<file path="config.mk">
export PLATFORM = ihp-sg13g2
export DESIGN_NAME = multiport_regfile
export DESIGN_NICKNAME = d
export VERILOG_FILES = /design/src/rtl/multiport_regfile_pkg.sv /design/src/rtl/multiport_regfile_scoreboard.sv /design/src/rtl/multiport_regfile.sv
export SDC_FILE = /design/constraint.sdc
export NUM_CORES = 2
export LEC_CHECK = 0
export BUFFER_PORTS_ARGS = -buffer_cell sg13g2_buf_4
export CAP_MARGIN = 20
export CELL_PAD_IN_SITES_DETAIL_PLACEMENT = 0
export CELL_PAD_IN_SITES_GLOBAL_PLACEMENT = 1
export CORE_ASPECT_RATIO = 1.5
export CORE_UTILIZATION = 40
export DETAILED_ROUTE_END_ITERATION = 7
export PLACE_DENSITY_LB_ADDON = 0.1
export SLEW_MARGIN = 20
export SYNTH_ARGS = -nofsm -noshare
export SYNTH_HDL_FRONTEND = slang
export SYNTH_HIERARCHICAL = 1
export SYNTH_SLANG_ARGS = --single-unit
</file>
<file path="constraint.sdc">
create_clock -name clk -period 40.6 [get_ports clk]
set_input_delay 2.03 -clock clk [delete_from_list [all_inputs] [get_ports clk]]
set_output_delay 2.03 -clock clk [all_outputs]
set_load 0.02 [all_outputs]
</file>
<file path="src/rtl/multiport_regfile_pkg.sv">
// rtl/multiport_regfile_pkg.sv - shared decode/issue constants for the multi-port register file
package multiport_regfile_pkg;

  localparam int DEF_REG_NUM_BITWIDTH = 5;
  localparam int DEF_WORD_BITWIDTH    = 32;
  localparam int DEF_READ_PORTS       = 2;
  localparam int DEF_WRITE_PORTS      = 2;
  localparam int DEF_PEND_BITS        = 2;

  localparam int NUM_REGS = 2 ** DEF_REG_NUM_BITWIDTH;
  localparam int ZERO_REG = 0;
  localparam int PEND_MAX = 2 ** DEF_PEND_BITS - 1;

endpackage

</file>
<file path="src/rtl/multiport_regfile_scoreboard.sv">
// rtl/multiport_regfile_scoreboard.sv - per-register pending-write counters, issue_ready, read_busy, sb_error
// REGFILE_BYPASS_EN: a same-cycle write that retires the last pending entry hides read_busy.
module regfile_scoreboard
  import multiport_regfile_pkg::*;
#(
  parameter int REG_NUM_BITWIDTH = DEF_REG_NUM_BITWIDTH,
  parameter int READ_PORTS       = DEF_READ_PORTS,
  parameter int WRITE_PORTS      = DEF_WRITE_PORTS,
  parameter int PEND_BITS        = DEF_PEND_BITS
) (
  input  logic                                  clk,
  input  logic                                  rst,
  input  logic [READ_PORTS*REG_NUM_BITWIDTH-1:0]  regToRead,
  input  logic [WRITE_PORTS-1:0]                 doRegWrite,
  input  logic [WRITE_PORTS*REG_NUM_BITWIDTH-1:0] regToWrite,
  input  logic                                  issue_en,
  input  logic [REG_NUM_BITWIDTH-1:0]            issue_reg,
  output logic                                  issue_ready,
  output logic [READ_PORTS-1:0]                  read_busy,
  output logic                                  sb_error
);

  localparam int RNB   = REG_NUM_BITWIDTH;
  localparam int NREGS = 2 ** RNB;
  localparam logic [RNB-1:0]       ZERO_IDX = RNB'(ZERO_REG);
  localparam logic [PEND_BITS-1:0] CNT_MAX  = '1;
  localparam logic [PEND_BITS-1:0] CNT_ONE  = PEND_BITS'(1);

  logic [PEND_BITS-1:0] cnt [NREGS];
  logic [NREGS-1:0]     write_hit;
  logic [NREGS-1:0]     issue_hit;
  logic                 collision;
  logic                 underflow;

  assign issue_ready = (issue_reg == ZERO_IDX) || (cnt[issue_reg] != CNT_MAX);

  // Collapse all write ports into one hit per register; a repeat hit is a collision.
  always_comb begin
    write_hit = '0;
    collision = 1'b0;
    for (int w = 0; w < WRITE_PORTS; w++) begin
      if (doRegWrite[w] && regToWrite[w*RNB +: RNB] != ZERO_IDX) begin
        if (write_hit[regToWrite[w*RNB +: RNB]]) collision = 1'b1;
        write_hit[regToWrite[w*RNB +: RNB]] = 1'b1;
      end
    end
  end

  always_comb begin
    issue_hit = '0;
    if (issue_en && issue_ready && issue_reg != ZERO_IDX) issue_hit[issue_reg] = 1'b1;
  end

  always_comb begin
    underflow = 1'b0;
    for (int r = 0; r < NREGS; r++) begin
      if (write_hit[r] && !issue_hit[r] && cnt[r] == '0) underflow = 1'b1;
    end
  end

  always_ff @(posedge clk or posedge rst) begin
    if (rst) begin
      for (int r = 0; r < NREGS; r++) cnt[r] <= '0;
      sb_error <= 1'b0;
    end else begin
      for (int r = 0; r < NREGS; r++) begin
        if (issue_hit[r] && !write_hit[r])
          cnt[r] <= cnt[r] + CNT_ONE;
        else if (write_hit[r] && !issue_hit[r] && cnt[r] != '0)
          cnt[r] <= cnt[r] - CNT_ONE;
      end
      if (underflow || collision) sb_error <= 1'b1;
    end
  end

  always_comb begin
    read_busy = '0;
    for (int p = 0; p < READ_PORTS; p++) begin
      read_busy[p] = (cnt[regToRead[p*RNB +: RNB]] != '0);
`ifdef REGFILE_BYPASS_EN
      if (write_hit[regToRead[p*RNB +: RNB]] && cnt[regToRead[p*RNB +: RNB]] == CNT_ONE)
        read_busy[p] = 1'b0;
`endif
    end
  end

endmodule

</file>
<file path="src/rtl/multiport_regfile.sv">
// rtl/multiport_regfile.sv - multi-port integer register file with write-pending scoreboard
// REGFILE_BYPASS_EN: forward same-cycle write data to read_data.
module multiport_regfile
  import multiport_regfile_pkg::*;
#(
  parameter int REG_NUM_BITWIDTH = DEF_REG_NUM_BITWIDTH,
  parameter int WORD_BITWIDTH    = DEF_WORD_BITWIDTH,
  parameter int READ_PORTS       = DEF_READ_PORTS,
  parameter int WRITE_PORTS      = DEF_WRITE_PORTS,
  parameter int PEND_BITS        = DEF_PEND_BITS
) (
  input  logic                                    clk,
  input  logic                                    rst,
  input  logic [READ_PORTS*REG_NUM_BITWIDTH-1:0]  regToRead,
  output logic [READ_PORTS*WORD_BITWIDTH-1:0]     read_data,
  output logic [READ_PORTS-1:0]                   read_busy,
  input  logic [WRITE_PORTS-1:0]                  doRegWrite,
  input  logic [WRITE_PORTS*REG_NUM_BITWIDTH-1:0] regToWrite,
  input  logic [WRITE_PORTS*WORD_BITWIDTH-1:0]    write_data,
  input  logic                                    issue_en,
  input  logic [REG_NUM_BITWIDTH-1:0]             issue_reg,
  output logic                                    issue_ready,
  output logic                                    sb_error
);

  localparam int RNB   = REG_NUM_BITWIDTH;
  localparam int W     = WORD_BITWIDTH;
  localparam int NREGS = 2 ** RNB;
  localparam logic [RNB-1:0] ZERO_IDX = RNB'(ZERO_REG);

  logic [W-1:0] mem [NREGS];

  // Ports are visited in ascending order so the highest enabled port wins a collision.
  always_ff @(posedge clk or posedge rst) begin
    if (rst) begin
      for (int r = 0; r < NREGS; r++) mem[r] <= '0;
    end else begin
      for (int w = 0; w < WRITE_PORTS; w++) begin
        if (doRegWrite[w] && regToWrite[w*RNB +: RNB] != ZERO_IDX)
          mem[regToWrite[w*RNB +: RNB]] <= write_data[w*W +: W];
      end
    end
  end

  always_comb begin
    read_data = '0;
    for (int p = 0; p < READ_PORTS; p++) begin
      if (regToRead[p*RNB +: RNB] != ZERO_IDX)
        read_data[p*W +: W] = mem[regToRead[p*RNB +: RNB]];
`ifdef REGFILE_BYPASS_EN
      for (int w = 0; w < WRITE_PORTS; w++) begin
        if (doRegWrite[w] && regToRead[p*RNB +: RNB] != ZERO_IDX &&
            regToWrite[w*RNB +: RNB] == regToRead[p*RNB +: RNB])
          read_data[p*W +: W] = write_data[w*W +: W];
      end
`endif
    end
  end

  regfile_scoreboard #(
    .REG_NUM_BITWIDTH(REG_NUM_BITWIDTH),
    .READ_PORTS      (READ_PORTS),
    .WRITE_PORTS     (WRITE_PORTS),
    .PEND_BITS       (PEND_BITS)
  ) u_scoreboard (
    .clk        (clk),
    .rst        (rst),
    .regToRead  (regToRead),
    .doRegWrite (doRegWrite),
    .regToWrite (regToWrite),
    .issue_en   (issue_en),
    .issue_reg  (issue_reg),
    .issue_ready(issue_ready),
    .read_busy  (read_busy),
    .sb_error   (sb_error)
  );

endmodule

</file>
## Word level (Yosys, flattened, before mapping)

Memory sizes are Yosys's and may differ from the RTL's.
Index checks and enable logic that the tools add are counted.
Widths: inputs -> output; s select.

- Bits in read-only memories: 32
- Flip-flop bits (word level): 1,089
- Logic and storage cells: 594
- Input bits: 94
- Memories: 1

Memories:

| name | words | width | read ports | clocked after memory_dff | write ports | RTL line | RTL |
|---|---|---|---|---|---|---|---|
| (no name shown) | 32 | 1 | 1 | 0 | 0 | multiport_regfile_scoreboard.sv:43 | `if (write_hit[regToWrite[w*RNB +: RNB]]) collision = 1'b1;` |

- Reduce and logical (&&, ||, !) cells: 307
- Multiplexer cells: 137
- Bitwise operators: 6
- Order comparisons: 13
- Equality and inequality tests: 1
- Add/sub/neg operators: 64

Operators by type and width:

| operator | number |
|---|---|
| $bwmux 1024 | 2 |
| $mux 1024 | 2 |
| $mux 32 | 11 |
| $bmux 32 s5 | 2 |
| $demux 32 s5 | 2 |
| $mux 2 | 70 |
| $logic_and 1x1->1 | 137 |
| $reduce_bool 2->1 | 66 |
| $add 2x1->2 const B | 32 |
| $logic_not 1->1 | 64 |
| $logic_not 2->1 | 32 |
| $sub 2x1->2 const B | 32 |
| $mux 1 | 41 |
| $or 32x32->32 | 1 |
| $bmux 2 s5 | 3 |
| $ge 6x6->1 const B | 5 |
| $not 5->6 | 5 |
| $reduce_bool 5->1 | 5 |
| $lt 5x6->1 const B | 3 |
| $demux 1 s5 | 3 |
| $ge 5x1->1 const B | 3 |
| $lt 6x1->1 const B | 2 |
| $bmux 1 s5 | 1 |
| $logic_not 5->1 | 1 |
| 2 further kinds | 3 |

## Longest topological paths before layout

- Depth in word-level cells: 45
- Mapped depth: 14
- Gate-level depth less buffers: 9

## Cells and area by module

Netlist, hierarchy kept.

Modules (own cells, without submodules):

| module | area each (um^2) | instances | cells an instance | seq. area each (um^2) |
|---|---|---|---|---|
| multiport_regfile | 129,198.8 | 1 | 7,152 | 48,596.9 |
| regfile_scoreboard | 11,241.9 | 1 | 834 | 3,086.3 |

## Least setup slack after synthesis

OpenSTA, ideal clock, no wires.

- Path type: input to output
- Start point: input port issue_reg[1]
- End point: output port issue_ready
- Required time: 38,570 ps
- Setup slack: 35,615 ps
- Arrival time: 2,955 ps
- Cell stages on the path: 9
- Cells stage by stage: buf_16 buf_16 mux2_1 nand3b_1 nand4_1 a221oi_1 buf_4 nand2_2 nand2_1

- Longest elaborated chain between the ends: 6
- Elaborated cells on any way between the ends: 7

RTL lines:

| item | RTL line | RTL |
|---|---|---|
| from (decl) | multiport_regfile.sv:21 | `input logic [REG_NUM_BITWIDTH-1:0] issue_reg,` |
| $not 5->6 (implied by the code) | multiport_regfile_scoreboard.sv:35 | `assign issue_ready = (issue_reg == ZERO_IDX) \|\| (cnt[issue_reg] != CNT_MAX);` |
| $bmux 2 s5 | multiport_regfile_scoreboard.sv:35 |  |
| $mux 2 (implied by the code) (2 in series) | multiport_regfile_scoreboard.sv:35 |  |
| $ne 2x2->1 | multiport_regfile_scoreboard.sv:35 |  |
| $logic_or 1x1->1 (*) | multiport_regfile_scoreboard.sv:35 |  |
| to (decl) | multiport_regfile.sv:22 | `output logic issue_ready,` |

Every way passes the cells marked *; elsewhere a longest branch is shown, timed or not. The select of a mux whose other input is x is not followed.

## Worst setup path after layout

- Start point: input port regToRead[5]
- End point: output port read_data[47]

- Longest elaborated chain between the ends: 5
- Elaborated cells on any way between the ends: 6

RTL lines:

| item | RTL line | RTL |
|---|---|---|
| from (decl) | multiport_regfile.sv:14 | `input logic [READ_PORTS*REG_NUM_BITWIDTH-1:0] regToRead,` |
| $not 5->6 (implied by the code) | multiport_regfile.sv:49 | `read_data[p*W +: W] = mem[regToRead[p*RNB +: RNB]];` |
| $bmux 32 s5 | multiport_regfile.sv:49 |  |
| $mux 32 (implied by the code) (2 in series) | multiport_regfile.sv:49 |  |
| $mux 32 (*) | multiport_regfile.sv:48 | `if (regToRead[p*RNB +: RNB] != ZERO_IDX)` |
| to (decl) | multiport_regfile.sv:15 | `output logic [READ_PORTS*WORD_BITWIDTH-1:0] read_data,` |

Marked as above.

==> impl_metrics.env <==
export IMPL_drt_iter0_markers=4938
export IMPL_cts_resized=0
export IMPL_slowest_delay_ns=0.44
export IMPL_metal4WireLength_um=20700
export IMPL_ys_ff_latch=1055
export IMPL_vias_per_cell=7.57
export IMPL_cts_inserted_buffers=173
export IMPL_relSlewSlack=0.589
export IMPL_crit_chain="buf_4, buf_1, buf_1, buf_1, buf_1, buf_1, buf_1, buf_1, mux4_1, mux2_1, a221oi_1, a21oi_1, buf_4"
export IMPL_critPathRequiredTime_ns=38.57
export IMPL_coreArea_um2=349000
export IMPL_grt_max_degree=9
export IMPL_finalMaxSlewViolations=0
export IMPL_wl_metal3_um=197000
export IMPL_syn_area_um2=140000
export IMPL_yosys_area_top_type_share=0.368
export IMPL_ant_nets=0
export IMPL_layout_drive_gt1_share=0.137
export IMPL_cellPowerDensity_nw_per_um2=25.2
export IMPL_path_common_cell="buf_1"
export IMPL_rsz0062_at_grt="no"
export IMPL_yosysSeqAreaShare=0.368
export IMPL_path_class="in -> out"
export IMPL_tap_cells=0
export IMPL_vias=65585
export IMPL_die_x_um=519
export IMPL_antenna_found_initial=4
export IMPL_diodes=0
export IMPL_fin_setup_tns_ns=0
export IMPL_io_pins=162
export IMPL_die_area_um2=395000
export IMPL_tightest_slew_ns=1.03
export IMPL_regArea_um2=51700
export IMPL_status="completed"
export IMPL_clk_latency_ns=0.40
export IMPL_overflow=0
export IMPL_die_h_um=761
export IMPL_htreeDepth=5
export IMPL_start_util=0.402
export IMPL_final_nets=8749
export IMPL_end_kind="primary output"
export IMPL_hold_buffers=0
export IMPL_rows=191
export IMPL_fill_cells=21386
export IMPL_layout_min_cycle_time_ns=7.41
export IMPL_drt_total_wl_um=436000
export IMPL_area_growth_pct=2.60
export IMPL_worstPathArrival_ns=5.38
export IMPL_power_w=0.00363
export IMPL_dpl_hpwl_um=346000
export IMPL_power_frac_clock=0.288
export IMPL_fin_worst_skew_ns=0.0143
export IMPL_power_frac_comb=0.190
export IMPL_critPathLaunchType="input pin"
export IMPL_fmax_mhz=135
export IMPL_routabilityCongestion=0.525
export IMPL_syn_inst=7986
export IMPL_synth_area_leaders="dfrbpq_1 (37%), mux4_1 (12%), a21oi_2 (6.8%), nor2b_1 (6.2%), buf_8 (5.7%)"
export IMPL_yosys_warnings=4
export IMPL_synth_distinct_cells=41
export IMPL_period_share=0.183
export IMPL_p_seq_frac=0.522
export IMPL_synth_ff_type="dfrbpq_1"
export IMPL_worst_path_max_fanout=8
export IMPL_grtUsageTotal=0.139
export IMPL_drc=0
export IMPL_clock_sinks=1055
export IMPL_port_buffers=161
export IMPL_clockBufferDepth=4
export IMPL_yosysTopAreaCell="dfrbpq_1"
export IMPL_cp_slowest_cell="buf_1"
export IMPL_routedWlPerCell_um=50.3
export IMPL_cap_viol_max_count=0
export IMPL_p_int_w=0.00278
export IMPL_drv_fanout=0
export IMPL_syn_nets=8080
export IMPL_ir_drop_mv=0.580
export IMPL_clockRootBuffer="buf_16"
export IMPL_hold_viol_final=0
export IMPL_grt_pass1_vias=63783
export IMPL_setup_viol=0
export IMPL_grt_pass1_wl_um=600000
export IMPL_swShare=0.231
export IMPL_cts_clk_slew_worst_paths_ns=0.02
export IMPL_hp_class="reg -> reg"
export IMPL_wl_metal2_um=218000
export IMPL_multi_input_area_um2=71700
export IMPL_dr_pass1_iters=5
export IMPL_cts_tree="done"
export IMPL_postCtsSetupBuffers=0
export IMPL_leakagePower_nw=13600
export IMPL_syn_avg_cell_area_um2=17.6
export IMPL_p_sw_w=0.000838
## cell families after synthesis
family	count (synthesis)	synth area share
XOR/XNOR	16	0.00165
multiplexers	642	0.148
AO/OA/AOI/OAI	2496	0.194
AND/OR/NAND/NOR	2727	0.167
buffers and inverters	1050	0.121
flip-flops	1055	0.368
## layout by cell type (no fill, tap or decap), types with 43 or more instances in the layout
master    instances
nand3_1          56
nand2b_1         84
buf_4           161
nor2_1          565
inv_1            43
a21oi_2         660
and2_1          143
mux4_1          458
buf_16          185
nand2_1         619
dfrbpq_1       1055
a21oi_1         861
a22oi_1         173
o21ai_1         663
nand2_2          63
nor2_2           44
buf_1          1340
a221oi_1        119
nor2b_1         959
mux2_1          184
## synth_stat cells (56+ instances only)
library cell / n
buf_16: 61
a221oi_1: 119
nor2b_1: 959
buf_8: 341
a21oi_2: 660
buf_1: 235
dfrbpq_1: 1055
nor2_1: 565
nand2_1: 619
and2_1: 143
a21oi_1: 861
o21ai_1: 663
mux2_1: 184
nand3_1: 56
mux4_1: 458
nand2b_1: 84
buf_2: 199
nand2_2: 63
buf_4: 171
a22oi_1: 173
## metrics by stage
stage | area, µm² | instances | setup WS, ns | hold slack (ns) | utilization
floorplan | 140000 | 7986 | 21.75 | 0.277 | -
global placement | 136000 | 8480 | 33.25 | 0.296 | 0.389
detailed placement | 136000 | 8480 | 33.19 | 0.308 | 0.389
CTS | 144000 | 8666 | 33.16 | 0.315 | 0.413
global route | 144000 | 8666 | 32.98 | 0.329 | 0.413
finish | 144000 | 8666 | 33.19 | 0.314 | 0.413
## critical path: cells and delay by family
family,cells,cell delay (ns)
buffers and inverters,9,2.55
AO/OA/AOI/OAI,2,0.40
multiplexers,2,0.38
## power by group through the flow
| stage | registers (W) | clock network [W] | logic [W] |
|---|---|---|---|
| 5_1_grt | 0.00192 | 0.00107 | 0.000748 |
| 4_1_cts | 0.00189 | 0.00103 | 0.000685 |
| 3_3_place_gp | 0.00190 | 0 | 0.000674 |
| 2_1_floorplan | 0.00193 | 0 | 0.000557 |
| 6_report | 0.00189 | 0.00104 | 0.000691 |
| 3_5_place_dp | 0.00190 | 0 | 0.000682 |
## sequential cells by signal, summed over array words and instances, names as in the netlist
register               flops
mem                      992
u_scoreboard/cnt          62
u_scoreboard/sb_error      1
## worst paths after layout
path / endpoint / from / slack [ns] / cells past startpoint
min in group asynchronous: u_scoreboard/cnt[19] / rst / 2.00 / 2
setup / recovery: read_data[47] / regToRead[5] / 33.19 / 13
hold reg to reg: u_scoreboard/cnt[56] / u_scoreboard/cnt[56] / 0.31 / 1
setup reg to reg: u_scoreboard/sb_error / u_scoreboard/cnt[54] / 37.94 / 11
max in group asynchronous: mem[337] / rst / 36.00 / 11
hold / removal: u_scoreboard/cnt[56] / u_scoreboard/cnt[56] / 0.31 / 1
## final cells by class
cell class,count,share of cell area
clock buffer,185,0.0582
clock inverter,1,0.0000378
inverter,43,0.00164
multi-input combinational,5881,0.498
sequential,1055,0.359
timing repair buffer,1501,0.0837
## metal layers
| metal | vias to the layer above | part of all wire | track usage |
|---|---|---|---|
| Metal5 | - | 0.0020 | 0.000682 |
| Metal4 | 59 | 0.048 | 0.00422 |
| Metal3 | 2240 | 0.45 | 0.225 |
| Metal2 | 32478 | 0.50 | 0.334 |
| Metal1 | 30808 | - | - |
Note: power is estimated with default switching activity, not from simulation.
